$ cat src/rtl/traj_trail_overlay.sv
// traj_trail_overlay: draws an outlined tracking box at the newest tracked point
// and a fading trail of square markers at the last DEPTH points, over the
// incoming VGA colour stream. Point updates are committed only at pixel (0,0),
// so a frame never shows a half-updated box or trail.
//
// Point strobe: i_pointVAL is a one-cycle qualifier with no back-pressure.
// Every strobe is accepted. A later strobe replaces an earlier one that has not
// been committed yet.
module traj_trail_overlay #(
    parameter int          DEPTH     = 8,
    parameter int          BOX_H     = 40,
    parameter int          BOX_V     = 40,
    parameter int          LINE_W    = 2,
    parameter int          MARK_W    = 1,
    parameter logic [29:0] BOX_COLOR = 30'h000C8000,
    parameter logic [9:0]  TRAIL_G   = 10'd800,
    parameter logic [9:0]  FADE_STEP = 10'd96
) (
    input  logic                     i_clk,
    input  logic                     i_rst_n,
    input  logic [29:0]              i_color,
    input  logic [9:0]               i_h,
    input  logic [9:0]               i_v,
    input  logic                     i_rendering,
    input  logic [9:0]               i_pointH,
    input  logic [9:0]               i_pointV,
    input  logic                     i_pointVAL,
    input  logic [1:0]               i_mode,
    input  logic                     i_clear,
    output logic [29:0]              o_color,
    output logic                     o_rendering,
    output logic [$clog2(DEPTH):0]   o_count
);

    localparam int PW = $clog2(DEPTH);
    localparam int CW = PW + 1;

    localparam logic [PW-1:0] PTR_ONE = PW'(1);
    localparam logic [CW-1:0] CNT_ONE = CW'(1);
    localparam logic [CW-1:0] CNT_MAX = CW'(DEPTH);

    localparam logic [10:0] LW11 = 11'(LINE_W);
    localparam logic [10:0] BH11 = 11'(BOX_H);
    localparam logic [10:0] BV11 = 11'(BOX_V);
    localparam logic [10:0] MW11 = 11'(MARK_W);

    // History ring and the pending (not yet committed) point
    logic [PW-1:0]    wr_ptr;
    logic             pend;
    logic [9:0]       pend_h;
    logic [9:0]       pend_v;
    logic [DEPTH-1:0] ent_val;
    logic [9:0]       ent_h [DEPTH];
    logic [9:0]       ent_v [DEPTH];

    logic             commit;
    logic             do_write;
    logic [9:0]       wr_h;
    logic [9:0]       wr_v;

    // Lower bound that stops at zero instead of wrapping
    function automatic logic [10:0] sat_sub(input logic [10:0] a, input logic [10:0] b);
        return (a >= b) ? (a - b) : 11'd0;
    endfunction

    function automatic logic in_rng(input logic [10:0] x, input logic [10:0] lo,
                                    input logic [10:0] hi);
        return (x >= lo) && (x <= hi);
    endfunction

    // Green level for a marker of the given age, floored at zero
    function automatic logic [9:0] fade_g(input int age);
        int g;
        g = int'(TRAIL_G) - age * int'(FADE_STEP);
        return (g < 0) ? 10'd0 : g[9:0];
    endfunction

    // A same-cycle strobe takes precedence over the pending point at commit
    assign commit   = (i_h == 10'd0) && (i_v == 10'd0);
    assign do_write = commit && !i_clear && (pend || i_pointVAL);
    assign wr_h     = i_pointVAL ? i_pointH : pend_h;
    assign wr_v     = i_pointVAL ? i_pointV : pend_v;

    // Point capture, commit into the ring, and clear
    always_ff @(posedge i_clk) begin
        if (!i_rst_n) begin
            wr_ptr  <= '0;
            pend    <= 1'b0;
            pend_h  <= '0;
            pend_v  <= '0;
            ent_val <= '0;
            o_count <= '0;
            for (int i = 0; i < DEPTH; i++) begin
                ent_h[i] <= '0;
                ent_v[i] <= '0;
            end
        end else if (i_clear) begin
            wr_ptr  <= '0;
            pend    <= 1'b0;
            ent_val <= '0;
            o_count <= '0;
        end else if (do_write) begin
            ent_h[wr_ptr]   <= wr_h;
            ent_v[wr_ptr]   <= wr_v;
            ent_val[wr_ptr] <= 1'b1;
            wr_ptr          <= wr_ptr + PTR_ONE;
            pend            <= 1'b0;
            if (o_count != CNT_MAX) begin
                o_count <= o_count + CNT_ONE;
            end
        end else if (i_pointVAL) begin
            pend   <= 1'b1;
            pend_h <= i_pointH;
            pend_v <= i_pointV;
        end
    end

    // Box geometry around the newest entry, in 11-bit space so edges never wrap
    logic [PW-1:0] new_idx;
    logic [10:0]   h11, v11, bx_h, bx_v;
    logic          span_v, span_h, edge_l, edge_r, edge_t, edge_b, box_hit;

    assign new_idx = wr_ptr - PTR_ONE;
    assign h11     = {1'b0, i_h};
    assign v11     = {1'b0, i_v};
    assign bx_h    = {1'b0, ent_h[new_idx]};
    assign bx_v    = {1'b0, ent_v[new_idx]};

    assign span_v  = in_rng(v11, sat_sub(bx_v, LW11), bx_v + BV11 + LW11);
    assign span_h  = in_rng(h11, sat_sub(bx_h, LW11), bx_h + BH11 + LW11);
    assign edge_l  = span_v && in_rng(h11, sat_sub(bx_h, LW11), bx_h + LW11);
    assign edge_r  = span_v && in_rng(h11, sat_sub(bx_h + BH11, LW11), bx_h + BH11 + LW11);
    assign edge_t  = span_h && in_rng(v11, sat_sub(bx_v, LW11), bx_v + LW11);
    assign edge_b  = span_h && in_rng(v11, sat_sub(bx_v + BV11, LW11), bx_v + BV11 + LW11);
    assign box_hit = ent_val[new_idx] && (edge_l || edge_r || edge_t || edge_b);

    // Trail markers: scan oldest to newest so the youngest hit overwrites older ones
    logic          trail_hit;
    logic [9:0]    trail_g;
    logic [PW-1:0] t_idx;
    logic [10:0]   t_h, t_v;

    always_comb begin
        trail_hit = 1'b0;
        trail_g   = '0;
        t_idx     = '0;
        t_h       = '0;
        t_v       = '0;
        for (int a = DEPTH - 1; a >= 0; a--) begin
            t_idx = wr_ptr - PTR_ONE - PW'(a);
            t_h   = {1'b0, ent_h[t_idx]};
            t_v   = {1'b0, ent_v[t_idx]};
            if (ent_val[t_idx] &&
                in_rng(h11, sat_sub(t_h, MW11), t_h + MW11) &&
                in_rng(v11, sat_sub(t_v, MW11), t_v + MW11)) begin
                trail_hit = 1'b1;
                trail_g   = fade_g(a);
            end
        end
    end

    // Overlay priority: blanking/passthrough, then box, then trail, then input
    logic [29:0] color_next;

    always_comb begin
        color_next = i_color;
        if (i_rendering && (i_mode != 2'd0)) begin
            if (i_mode[0] && box_hit) begin
                color_next = BOX_COLOR;
            end else if (i_mode[1] && trail_hit) begin
                color_next = {10'd0, trail_g, 10'd0};
            end
        end
    end

    // One-cycle output register for colour and the rendering flag
    always_ff @(posedge i_clk) begin
        if (!i_rst_n) begin
            o_color     <= '0;
            o_rendering <= 1'b0;
        end else begin
            o_color     <= color_next;
            o_rendering <= i_rendering;
        end
    end

endmodule

$ cat config.mk
export PLATFORM = asap7
export DESIGN_NAME = traj_trail_overlay
export DESIGN_NICKNAME = d
export VERILOG_FILES = /design/src/rtl/traj_trail_overlay.sv
export SDC_FILE = /design/constraint.sdc
export NUM_CORES = 1
export LEC_CHECK = 0
export BUFFER_PORTS_ARGS = -buffer_cell BUFx2_ASAP7_75t_R
export CORE_MARGIN = 1
export CORE_UTILIZATION = 58
export CORNER = BC
export CTS_CLUSTER_DIAMETER = 50
export CTS_CLUSTER_SIZE = 30
export DETAILED_ROUTE_END_ITERATION = 8
export GPL_TIMING_DRIVEN = 0
export HOLD_SLACK_MARGIN = 10.0
export PLACE_DENSITY = 0.86
export RECOVER_POWER = 100
export SYNTH_ARGS = -nofsm -noshare
export SYNTH_HDL_FRONTEND = slang
export SYNTH_SLANG_ARGS = --single-unit
$ cat constraint.sdc
# times in ps, capacitances in fF
create_clock -name i_clk -period 495 [get_ports i_clk]
set_clock_uncertainty 10 [all_clocks]
set_input_delay 0 -clock i_clk [delete_from_list [all_inputs] [get_ports i_clk]]
set_output_delay 0 -clock i_clk [all_outputs]
set_load 2 [all_outputs]
$ cat asap7_excerpts/config.mk
# Some lines of asap7/config.mk
# The design's config.mk overrides what is set with ?=.
export DONT_USE_CELLS          = *x1p*_ASAP7* *xp*_ASAP7*
export DONT_USE_CELLS          += SDF* ICG*
export IO_PLACER_H             ?= M4
export IO_PLACER_V             ?= M5
export MIN_ROUTING_LAYER       ?= M2
export MIN_CLK_ROUTING_LAYER   ?= M4
export MAX_ROUTING_LAYER       ?= M7
$ cat asap7_excerpts/tech.lef
# Some lines of asap7/lef/asap7_tech_1x_201209.lef
LAYER M2
  TYPE ROUTING ;
  DIRECTION HORIZONTAL ;
  WIDTH 0.018 ;
  PITCH 0.045 0.036 ;
END M2
LAYER M3
  TYPE ROUTING ;
  DIRECTION VERTICAL ;
  PITCH 0.036 ;
  WIDTH 0.018 ;
END M3
LAYER M4
  TYPE ROUTING ;
  DIRECTION HORIZONTAL ;
  PITCH 0.048 ;
  WIDTH 0.024 ;
END M4
LAYER M5
  TYPE ROUTING ;
  DIRECTION VERTICAL ;
  PITCH 0.048 ;
  WIDTH 0.024 ;
END M5
LAYER M6
  TYPE ROUTING ;
  DIRECTION HORIZONTAL ;
  PITCH 0.064 ;
  WIDTH 0.032 ;
END M6
LAYER M7
  TYPE ROUTING ;
  DIRECTION VERTICAL ;
  PITCH 0.064 ;
  WIDTH 0.032 ;
  TYPE ROUTING ;
  DIRECTION VERTICAL ;
END M7
# Some lines of asap7/lef/asap7sc7p5t_28_R_1x_220121a.lef
SITE asap7sc7p5t
  CLASS CORE ;
  SIZE 0.054 BY 0.270 ;
END asap7sc7p5t
$ cat asap7_excerpts/setRC.tcl
# Some lines of asap7/setRC.tcl
# kohm/um and fF/um, for estimates until the routed wires are extracted.
set_layer_rc -layer M2 -resistance 4.62311E-02 -capacitance 1.84542E-01
set_layer_rc -layer M3 -resistance 3.63251E-02 -capacitance 1.53955E-01
set_layer_rc -layer M4 -resistance 2.03083E-02 -capacitance 1.89434E-01
set_layer_rc -layer M5 -resistance 1.93005E-02 -capacitance 1.71593E-01
set_layer_rc -layer M6 -resistance 1.18619E-02 -capacitance 1.76146E-01
set_layer_rc -layer M7 -resistance 1.25311E-02 -capacitance 1.47030E-01
set_wire_rc -signal -resistance 3.23151E-02 -capacitance 1.73323E-01
set_wire_rc -clock -resistance 5.13971E-02 -capacitance 1.44549E-01
$ cat asap7_excerpts/cells.lib
/* Parts of the Liberty data used for synthesis and timing (excerpt, values as in the source). It
   holds, for a selection of cell families, the type with the most instances after synthesis. It
   also covers part of the worst setup path after synthesis. Delay tables are given for some arcs of
   that path. Of an arc's conditions, only those that set its delay on the path are kept. The other
   tables are samples, cut to their first index points. All files have the units and conditions of
   the first. Everything else is left out. */
/* asap7/lib/NLDM/asap7sc7p5t_AO_RVT_FF_nldm_211120.lib.gz */
library (asap7sc7p5t_AO_RVT_FF_nldm_211120) {
  delay_model : table_lookup;
  capacitive_load_unit (1,ff);
  leakage_power_unit : "1pW";
  time_unit : "1ps";
  voltage_unit : "1V";
  nom_temperature : 0;
  nom_voltage : 0.77;
  operating_conditions (PVT_0P77V_0C) {
    process : 1;
    temperature : 0;
    voltage : 0.77;
  }
  lu_table_template (delay_template_7x7_x1) {
    variable_1 : input_net_transition;
    variable_2 : total_output_net_capacitance;
  }
  cell (AOI22x1_ASAP7_75t_R) {
    area : 0.1458;
    pin (Y) {
      direction : output;
      function : "(!A1 * !B1) + (!A1 * !B2) + (!A2 * !B1) + (!A2 * !B2)";
      timing () {
        related_pin : "A2";
        timing_sense : negative_unate;
        timing_type : combinational;
        when : "(A1 * !B1 * B2)";
        cell_rise (delay_template_7x7_x1) {
          index_1 ("5, 10, 20, 40, 80, 160, 320");
          index_2 ("0.72, 1.44, 2.88, 5.76, 11.52, 23.04, 46.08");
          values ( \
            "8.3588, 10.314, 14.0665, 21.452, 36.1019, 65.2797, 123.576", \
            "9.84388, 11.6912, 15.4806, 22.9356, 37.6025, 66.7797, 125.049", \
            "12.3143, 14.6556, 18.6225, 25.9836, 40.6921, 69.8301, 128.122", \
            "15.7947, 18.8215, 23.9511, 32.3951, 47.1632, 76.4916, 134.293", \
            "20.6173, 24.5355, 31.0915, 42.2538, 59.7625, 89.0254, 146.912", \
            "27.6393, 32.6268, 41.1018, 55.6657, 78.5849, 114.418, 173.787", \
            "38.2919, 44.5603, 55.6535, 73.7382, 104.24, 150.652, 223.837" \
          );
        }
      }
    }
    pin (A1) {
      direction : input;
      capacitance : 1.19891;
    }
    pin (A2) {
      direction : input;
      capacitance : 1.33496;
    }
    pin (B1) {
      direction : input;
      capacitance : 1.10319;
    }
    pin (B2) {
      direction : input;
      capacitance : 1.24856;
    }
  }
}
/* asap7/lib/NLDM/asap7sc7p5t_INVBUF_RVT_FF_nldm_220122.lib.gz */
library (asap7sc7p5t_INVBUF_RVT_FF_nldm_211120) {
  cell (BUFx2_ASAP7_75t_R) {
    area : 0.0729;
    leakage_power () {
      value : 86.9786;
    }
    pin (Y) {
      direction : output;
      function : "A";
    }
    pin (A) {
      direction : input;
      capacitance : 0.577042;
    }
  }
}
/* asap7/lib/NLDM/asap7sc7p5t_OA_RVT_FF_nldm_211120.lib.gz */
library (asap7sc7p5t_OA_RVT_FF_nldm_211120) {
  power_lut_template (power_template_7x7_x1) {
    variable_1 : input_transition_time;
    variable_2 : total_output_net_capacitance;
  }
  cell (OA211x2_ASAP7_75t_R) {
    area : 0.11664;
    leakage_power () {
      value : 109.87;
    }
    pin (Y) {
      direction : output;
      function : "(A1 * B * C) + (A2 * B * C)";
      internal_power () {
        related_pin : "C";
        when : "(!A1 * A2 * B)";
        rise_power (power_template_7x7_x1) {
          index_1 ("5, 10, 20");
          index_2 ("1.44, 2.88, 5.76");
          values ( \
            "0.241871, 0.248194, 0.257926", \
            "0.239628, 0.245737, 0.255553", \
            "0.236844, 0.242005, 0.245015" \
          );
        }
      }
    }
    pin (A1) {
      direction : input;
      capacitance : 0.541166;
    }
    pin (A2) {
      direction : input;
      capacitance : 0.570419;
    }
    pin (B) {
      direction : input;
      capacitance : 0.437017;
    }
    pin (C) {
      direction : input;
      capacitance : 0.447261;
    }
  }
}
/* asap7/lib/NLDM/asap7sc7p5t_SIMPLE_RVT_FF_nldm_211120.lib.gz */
library (asap7sc7p5t_SIMPLE_RVT_FF_nldm_250407) {
  lu_table_template (delay_template_7x7) {
    variable_1 : input_net_transition;
    variable_2 : total_output_net_capacitance;
  }
  cell (NAND2x1_ASAP7_75t_R) {
    area : 0.08748;
    cell_leakage_power : 73.0228;
    leakage_power () {
      value : 73.0228;
    }
    pin (Y) {
      direction : output;
      function : "(!A) + (!B)";
    }
    pin (A) {
      direction : input;
      capacitance : 1.07898;
    }
    pin (B) {
      direction : input;
      capacitance : 1.08055;
    }
  }
  cell (OR3x1_ASAP7_75t_R) {
    area : 0.08748;
    cell_leakage_power : 72.8067;
    leakage_power () {
      value : 72.8067;
    }
    pin (Y) {
      direction : output;
      function : "(A) + (B) + (C)";
    }
    pin (A) {
      direction : input;
      capacitance : 0.653695;
    }
    pin (B) {
      direction : input;
      capacitance : 0.613187;
    }
    pin (C) {
      direction : input;
      capacitance : 0.646268;
    }
  }
  cell (OR5x1_ASAP7_75t_R) {
    area : 0.11664;
    pin (Y) {
      direction : output;
      function : "(A) + (B) + (C) + (D) + (E)";
      timing () {
        related_pin : "C";
        timing_sense : positive_unate;
        timing_type : combinational;
        cell_fall (delay_template_7x7) {
          index_1 ("5, 10, 20, 40, 80, 160, 320");
          index_2 ("0.72, 1.44, 2.88, 5.76, 11.52, 23.04, 46.08");
          values ( \
            "29.7342, 32.9143, 38.0693, 46.563, 61.2939, 88.5743, 141.993", \
            "30.6795, 33.8577, 39.0094, 47.5047, 62.2355, 89.54, 142.947", \
            "32.4741, 35.6496, 40.7989, 49.2955, 64.0319, 91.3211, 144.733", \
            "35.7405, 38.9704, 44.1566, 52.6885, 67.4474, 94.7496, 148.139", \
            "40.6715, 43.9765, 49.3429, 58.0988, 73.124, 100.549, 154.001", \
            "48.8954, 52.3934, 57.9426, 66.8773, 82.0493, 109.69, 163.447", \
            "62.9215, 66.7393, 72.7266, 82.1166, 97.534, 125.382, 179.063" \
          );
        }
      }
    }
    pin (A) {
      direction : input;
      capacitance : 0.56734;
    }
    pin (B) {
      direction : input;
      capacitance : 0.522478;
    }
    pin (C) {
      direction : input;
      capacitance : 0.520474;
    }
    pin (D) {
      direction : input;
      capacitance : 0.52088;
    }
    pin (E) {
      direction : input;
      capacitance : 0.561649;
    }
  }
}
== After elaboration in Yosys (flattened, before gate mapping) ==
Memory sizes are Yosys's and may differ from the RTL's.
Cells that the tools add are included.

* Register bits after elaboration: 67
* Bits in latches: 0
* Bits in writable memories: 160
* Bits in read-only memories: 0
* Bits of input ports: 77
* Output and inout port bits: 35
* Logic and storage cells: 271
* Memories kept: 2

* Add/sub/neg operators: 52
* $mul: 0
* Div/mod/pow operators: 0
* Order comparisons: 70
* Equal/unequal tests: 1
* Shift operators: 0
* Mux-type cells: 70
* Bitwise operators: 4
* Reductions and logical operators: 64

{| class="wikitable"
|+ Memory list
! name !! depth !! width !! read ports !! clocked after Yosys merged registers in !! write ports !! RTL line !! source
|-
| ent_h || 8 || 10 || 8 || 0 || 8 || 53 || <nowiki>logic [9:0] ent_h [DEPTH];</nowiki>
|-
| ent_v || 8 || 10 || 8 || 0 || 8 || 54 || <nowiki>logic [9:0] ent_v [DEPTH];</nowiki>
|}

{| class="wikitable"
|+ Operator list
! cell !! count
|-
| 10-bit by 11-bit greater-or-equal comparator with 1-bit output || 20
|-
| 10-bit by 11-bit <= comparator with 1-bit output || 20
|-
| 11-bit 2-to-1 mux || 20
|-
| 10-bit by 1-bit adder with 11-bit output (second input constant) || 16
|-
| 10-bit by 1-bit subtractor with 11-bit output (second input constant) || 16
|-
| 10-bit by 1-bit greater-or-equal comparator with 1-bit output (second input constant) || 16
|-
| 10-bit 2-to-1 mux || 11
|-
| 30-bit 2-to-1 mux || 3
|-
| 1-bit logical AND || 50
|-
| 3-bit by 4-bit < comparator with 1-bit output (second input constant) || 9
|-
| 1-bit binary-select mux with 3-bit select || 8
|-
| 1-bit 2-to-1 mux || 24
|-
| 10-bit by 2-bit adder with 11-bit output (second input constant) || 2
|-
| 10-bit by 6-bit adder with 11-bit output (second input constant) || 2
|-
| 11-bit by 2-bit adder with 11-bit output (second input constant) || 2
|-
| 11-bit by 2-bit greater-or-equal comparator with 1-bit output (second input constant) || 2
|-
| 10-bit by 2-bit subtractor with 11-bit output (second input constant) || 2
|-
| 11-bit by 2-bit subtractor with 11-bit output (second input constant) || 2
|-
| 10-bit by 2-bit greater-or-equal comparator with 1-bit output (second input constant) || 2
|-
| 10-bit zero test || 2
|-
| 10-bit OR reduction || 2
|-
| 3-bit subtractor (second input constant) || 4
|-
| 8-bit 2-to-1 mux || 1
|-
| 8-bit bitwise OR || 1
|-
| other kinds (15) || 24
|}

== Logic depth before layout (Yosys ltp) ==
An unclocked memory read counts as a cell.

* Word-level depth: 21
* Depth in mapped cells: 23
* Depth with buffers taken out: 16

== Worst setup path before layout ==
OpenSTA, ideal clock, no wires.

* Kind: flip-flop to flip-flop
* Start point: reg wr_ptr[1]
* End point: reg o_color[10]
* Arrival: 499.5 ps
* Setup slack: -29.4 ps
* Stages on the path, launching flop included: 20
* Buffers on the path: 4
* Period minus slack after synthesis: 524.4 ps
* Cell sequence: DFFHQNx1 > BUFx6f > BUFx12f > XNOR2x2 > BUFx3 > OR5x1 > AOI22x1 > AND4x2 > XNOR2x2 > AO222x2 > OA211x2 > OA221x2 > AO21x1 > AND5x1 > AO21x1 > OR5x1 > AO21x1 > AOI21x1 > BUFx6f > AND2x4

* Longest elaborated chain between the ends: 21
* Elaborated cells between the ends (all ways): 214

{| class="wikitable"
|+ RTL lines
! what !! RTL line !! source
|-
| from (decl) || 48 || <nowiki>logic [PW-1:0] wr_ptr;</nowiki>
|-
| from (signal assigned) || 106 || <nowiki>wr_ptr <= wr_ptr + PTR_ONE;</nowiki>
|-
| 3-bit by 1-bit subtractor with 3-bit output * || 123, 150 ||
|-
| 3-bit subtractor || 150 || <nowiki>t_idx = wr_ptr - PTR_ONE - PW'(a);</nowiki>
|-
| memory read 8 x 10 bit || - ||
|-
| 10-bit by 1-bit subtractor with 11-bit output / 10-bit by 1-bit greater-or-equal comparator with 1-bit output (equally long branches) || 63 || <nowiki>return (a >= b) ? (a - b) : 11'd0;</nowiki>
|-
| 11-bit 2-to-1 mux || 63 ||
|-
| 10-bit by 11-bit greater-or-equal comparator with 1-bit output || 68 || <nowiki>return (x >= lo) && (x <= hi);</nowiki>
|-
| 1-bit logical AND || 68 ||
|-
| 1-bit logical AND || 153 || <nowiki>if (ent_val[t_idx] &&</nowiki>
|-
| 1-bit logical AND || 154 || <nowiki>in_rng(h11, sat_sub(t_h, MW11), t_h + MW11) &&</nowiki>
|-
| 1-bit 2-to-1 mux (8 in a row) || 153 ||
|-
| 1-bit logical AND || 170 || <nowiki>end else if (i_mode[1] && trail_hit) begin</nowiki>
|-
| 30-bit 2-to-1 mux || 170 ||
|-
| 30-bit 2-to-1 mux * || 168 || <nowiki>if (i_mode[0] && box_hit) begin</nowiki>
|-
| 30-bit 2-to-1 mux * || 167 || <nowiki>if (i_rendering && (i_mode != 2'd0)) begin</nowiki>
|-
| to (signal assigned) || 182 || <nowiki>o_color <= color_next;</nowiki>
|-
| to (decl) || 30 || <nowiki>output logic [29:0] o_color,</nowiki>
|}

Mark *: on every way between the ends. The rest lies on a longest branch, timed or not. The select of a mux whose other input is x is not followed.
A chain may end at the register's enable or synchronous reset.

== Final worst setup path ==
* Start point: reg wr_ptr[0]
* End point: reg o_color[13]

The elaborated chain is that of the path after synthesis.

== Cells and area after synthesis, for the excerpt's cell types ==
{| class="wikitable"
|+ Instances and area
! cell type !! count !! area (um^2)
|-
| OA211x2 || 556 || 64.852
|-
| NAND2x1 || 526 || 46.014
|-
| OR3x1 || 344 || 30.093
|-
| BUFx2 || 339 || 24.713
|-
| OR5x1 || 69 || 8.048
|-
| AOI22x1 || 29 || 4.228
|-
| other types (43) || 2708 || 350.430
|-
| all cells || 4571 || 528.379
|}

== Slew, load and delay along the worst setup path after synthesis ==
OpenSTA, ideal clock, no wires.

* Kind: flip-flop to flip-flop
* Clock arrival at the launching flip-flop: 0.0 ps

{| class="wikitable"
|+ Arc by arc
! cell type !! arc !! edge in and out !! slew at the input (ps) !! fanout !! load (fF) !! cell delay (ps)
|-
| DFFHQNx1 || CLK to QN || rise to rise || 0.0 || 4 || 3.79 || 43.9
|-
| BUFx6f || A to Y || rise to rise || 31.0 || 10 || 13.63 || 22.9
|-
| BUFx12f || A to Y || rise to rise || 17.6 || 10 || 11.49 || 17.0
|-
| XNOR2x2 || B to Y || rise to fall || 10.6 || 9 || 5.67 || 32.6
|-
| BUFx3 || A to Y || fall to fall || 19.0 || 10 || 6.23 || 21.3
|-
| OR5x1 || A to Y || fall to fall || 13.7 || 3 || 3.02 || 35.5
|-
| AOI22x1 || A2 to Y || fall to rise || 23.3 || 5 || 4.85 || 24.6
|-
| AND4x2 || D to Y || rise to rise || 37.3 || 6 || 4.51 || 35.7
|-
| XNOR2x2 || B to Y || rise to fall || 21.7 || 1 || 0.58 || 26.3
|-
| AO222x2 || A2 to Y || fall to fall || 6.6 || 1 || 0.57 || 29.7
|-
| OA211x2 || A2 to Y || fall to fall || 9.0 || 1 || 0.95 || 22.4
|-
| OA221x2 || A1 to Y || fall to fall || 10.0 || 2 || 1.87 || 28.3
|-
| AO21x1 || B to Y || fall to fall || 11.1 || 1 || 0.51 || 15.7
|-
| AND5x1 || C to Y || fall to fall || 6.6 || 3 || 2.37 || 20.0
|-
| AO21x1 || B to Y || fall to fall || 14.9 || 2 || 1.13 || 18.4
|-
| OR5x1 || C to Y || fall to fall || 9.3 || 1 || 0.63 || 30.2
|-
| AO21x1 || A2 to Y || fall to fall || 10.9 || 1 || 1.09 || 16.2
|-
| AOI21x1 || A2 to Y || fall to rise || 9.1 || 7 || 5.55 || 20.9
|-
| BUFx6f || A to Y || rise to rise || 39.4 || 10 || 10.85 || 23.1
|-
| AND2x4 || B to Y || rise to rise || 15.0 || 1 || 0.62 || 14.8
|}

* Arrival: 499.5 ps
* Data required time: 470.1 ps
* Setup slack: -29.4 ps

==> summary.md <==
| Metric | Value |
|---|---|
| Status | finished, violations left |
| Failing checks | negative setup slack |
| Worst path bufs/invs | 9 |
| Placed cells | 4950 |
| Post-Syn Nets | about 4600 |
| M3 WL | between 8 and 9 mm |
| Wire length on M2 | 5.059 mm |
| TritonCTS buffer count | 11 |
| H-tree Lvls | 1 |
| Pwr/cell area | 2542 nW/um^2 |
| Routed WL | 19.95 mm |
| Register bit total from synthesis | about 230 |
| Rows | about 110 |
| Largest family of logic cells by synthesized area | compound AO/OA/AOI/OAI gates |
| Mapped Cells | around 4600 |
| Fin cells | 5350 |
| Post-synthesis sequential area ratio | 0.1253 |
| Startpoint type of the worst setup path | flop |
| Vias in the first global route | approximately 46000 |
| Slowest CP cell | DFFHQNx1 |
| Adder-cell share of the synthesized area | 0.007340 |
| Worst hold path class | in -> reg |
| Initial Util | 0.5851 |
| Fillers | around 4400 |
| Gr ovfl total | 0 |
| GRT Total Usage | 0.2169 |
| Post-synthesis simple-gate area fraction | 0.3145 |
| Vias per std cell | 10.17 |
| Mapped cell area | roughly 530 um^2 |
| Delay-heaviest family, CP | compound AO/OA/AOI/OAI gates |
| Most common cell after layout, fill and taps aside | BUFx2 |
| Commonest cells after routing, fill and taps aside | 698 x BUFx2, 556 x OA211x2, 524 x NAND2x1 |
| Detail Route M4 WL | between 4 and 5 mm |
| Die Height | roughly 32 um |
| Critical path's most frequent cell | AO21x1 |
| Max-Cap Viols | 0 |
| Io pins | around 110 |
| Share of cells above drive strength 1 | 0.5099 |
| Final Cycle Share | 1.137 |
| Main flop type after synthesis | DFFHQNx1 |
| Worst-Skew Late Latency | 65 ps |
| Number of port buffers | approximately 100 |
| Final Net Count | approximately 5200 |
| Critical path class | reg -> reg |
| CTS clk-pin slew, worst paths | around 24 ps |
| DR vias | between 50000 and 60000 |
| WP data required | 534 ps |
| Die Width | ~32 um |
| TritonCTS clock tree | done |
| Ys Warns | 1 |
| TritonRoute pass-1 iters | 7 |
| Leakage | around 0.46 uW |
| ANT nets after route | 0 |
| WL/cell | approximately 3.7 um |
| Critical Path AT | between 600 and 700 ps |
| Slew @ Worst Pin | slightly above 90 ps |
| Max-slew headroom | 0.7088 |
| Crit end category | flop |
| CP peak stage delay | 40 ps |
| Final hold viol count | 0 |
| Post-synthesis cell type count | slightly below 50 |
| Post-synthesis xor/xnor area fraction | 0.06951 |
| Final number of max-transition violations | 0 |
| Area grow syn2layout | 10.21% |
| Area of the multi-input gates | 423.6 um^2 |
| Iteration-0 DRC count of the detailed router | about 2100 |
| First-pass GRT wire length | ~27 mm |
| Pre-CTS WS | -102.7 ps |
| Largest net degree at the start of global routing | 31 |
| DRC | 0 |
| Clock root buffer master | BUFx8 |
| FF/Latch Area | roughly 66 um^2 |
| Compound-gate portion of the synthesized area | 0.4060 |
| Final setup fails | 30 |
| Core Util, Final | 0.6449 |
| Worst vdd ir | about 2800 uV |
| RSZ-0062 raised after global routing | true |
| Final worst slack | -67.93 ps |
| DIE AREA | roughly 1000 um^2 |
| Crit-path cells | BUFx6f, INVx2, BUFx6f, BUFx3, BUFx4f, BUFx3, BUFx3, AO21x1, OA21x2, NOR2x1, OR5x1, AO32x1, AO32x1, OA221x2, AO21x1, AND5x2, AO21x1, OR5x1, AO21x1, AOI21x1, BUFx6f, BUFx12f, AND2x4 |
| Dpl hpwl | between 15 and 20 mm |
| Clock sink count | ~230 |
| Post-layout min period | roughly 560 ps |
| Core ar. | between 900 and 1000 um^2 |
| RePlAce Congestion | between 0.8 and 0.9 |
| Clock Tree Buf Depth | 3 |
| Asr flop ratio synth | 0 |
| Syn_area_per_cell | between 0.1 and 0.15 um^2 |
| Fmax achieved | 1776 MHz |
| Crit Path Max Fanout | 10 |
| Number of diodes | 0 |
report_power, final:
group | switching, uW | internal [uW] | total (uW)
clock network | 236 | 180 | 416
logic | 189 | 173 | 362
registers | 6.37 | 696 | 702
area by class of cell:
type,instances,area share
well taps,278,0.01392
inverters,249,0.01878
plain buffers,383,0.05563
clock buffers,11,0.005308
flip-flops and latches,227,0.1137
multi-input cells,3709,0.7274
repair buffers,492,0.06457
clock inverters,1,0.0007010
tightest hold or removal path, cell delays in order:
cell,delay (ps)
BUFx2,11
BUFx2,13
BUFx2,13
BUFx2,12
BUFx2,12
BUFx2,12
BUFx2,12
AND2x4,12
sequential cells by signal, indices dropped and copies added, names as in the netlist:
name         cells
ent_h           80
ent_v           80
ent_val          8
o_color         30
o_count          4
o_rendering      1
pend             1
pend_h          10
pend_v          10
wr_ptr           3
routing by layer:
layer / track usage / up-vias / share of wire
M6: 0.01064 / 56 / 0.012
M1: - / 18130 / -
M2: 0.4247 / 27360 / 0.25
M4: 0.1243 / 1566 / 0.21
M5: 0.08845 / 269 / 0.077
M7: 0.008367 / - / 0.0054
M3: 0.4173 / 7013 / 0.44
repair_timing:
item,in CTS,in global routing
hold buffers,319,0
endpoints found under the hold margin,227,0
setup endpoints to repair,30,30
gates cloned,6,1
setup buffers,52,13
resized for setup,159,18
pin swaps,60,7
Yosys cell counts, types with 4 or more instances:
cell | instances | share of area
INVx1 | 248 | 0.021
OAI22x1 | 24 | 0.0066
BUFx3 | 29 | 0.0048
AND4x1 | 44 | 0.0085
AOI21x1 | 79 | 0.017
AOI211x1 | 34 | 0.011
AO21x1 | 217 | 0.036
OA22x2 | 34 | 0.0094
OAI21x1 | 91 | 0.020
AND2x2 | 289 | 0.048
OA21x2 | 201 | 0.039
AO221x1 | 80 | 0.022
OR4x1 | 54 | 0.010
DFFHQNx1 | 227 | 0.13
NOR2x1 | 125 | 0.021
AO22x1 | 45 | 0.011
OA221x2 | 13 | 0.0057
OA33x2 | 10 | 0.0028
AND5x1 | 28 | 0.0062
AO222x2 | 19 | 0.0063
OR3x1 | 344 | 0.057
AND3x1 | 134 | 0.022
NAND2x1 | 526 | 0.087
OA222x2 | 11 | 0.0036
AO32x1 | 48 | 0.011
OR5x1 | 69 | 0.015
XOR2x2 | 35 | 0.011
BUFx4f | 4 | 0.00088
MAJx2 | 28 | 0.0070
AO31x2 | 14 | 0.0062
OR2x2 | 90 | 0.015
AND2x4 | 20 | 0.0055
AOI22x1 | 29 | 0.0080
BUFx2 | 339 | 0.047
AO211x2 | 113 | 0.050
AO33x2 | 6 | 0.0017
XNOR2x2 | 194 | 0.059
NOR3x1 | 49 | 0.015
NAND3x1 | 12 | 0.0036
OA31x2 | 13 | 0.0054
AOI221x1 | 25 | 0.0097
BUFx6f | 12 | 0.0033
OA211x2 | 556 | 0.12
worst paths after layout:
check                          start                      end  slack (ps)  cells past startpoint
max           wr_ptr[0]$_SDFFE_PP0P_   o_color[13]$_SDFF_PN0_         -68                     23
min                      i_color[22]   o_color[22]$_SDFF_PN0_          12                      8
max reg2reg   wr_ptr[0]$_SDFFE_PP0P_   o_color[13]$_SDFF_PN0_         -68                     23
min reg2reg  ent_val[6]$_SDFFE_PP0P_  ent_val[6]$_SDFFE_PP0P_          27                      1
cells by family (layout without fill, tap and decap cells):
| family | after synthesis | after routing |
|---|---|---|
| adder cells (fa/ha/maj) | 29 | 29 |
| AO/OA/AOI/OAI | 1665 | 1665 |
| flip-flops | 227 | 227 |
| XOR/XNOR | 229 | 229 |
| buffers and inverters | 635 | 1136 |
| AND/OR/NAND/NOR | 1786 | 1786 |
stage by stage:
step	total power (uW)	area (um^2)	hold WS (ps)	setup TNS, ps
4_1_cts	1463	580.3	10.06	-1348
5_1_grt	1498	582.3	11.88	-1803
2_1_floorplan	956.7	528.5	-8.863	-521.7
3_3_place_gp	1014	544.0	3.371	-2687
3_5_place_dp	1017	544.0	3.457	-2751
6_report	1480	582.3	11.77	-1780
Note: power is estimated with default switching activity, not from simulation.
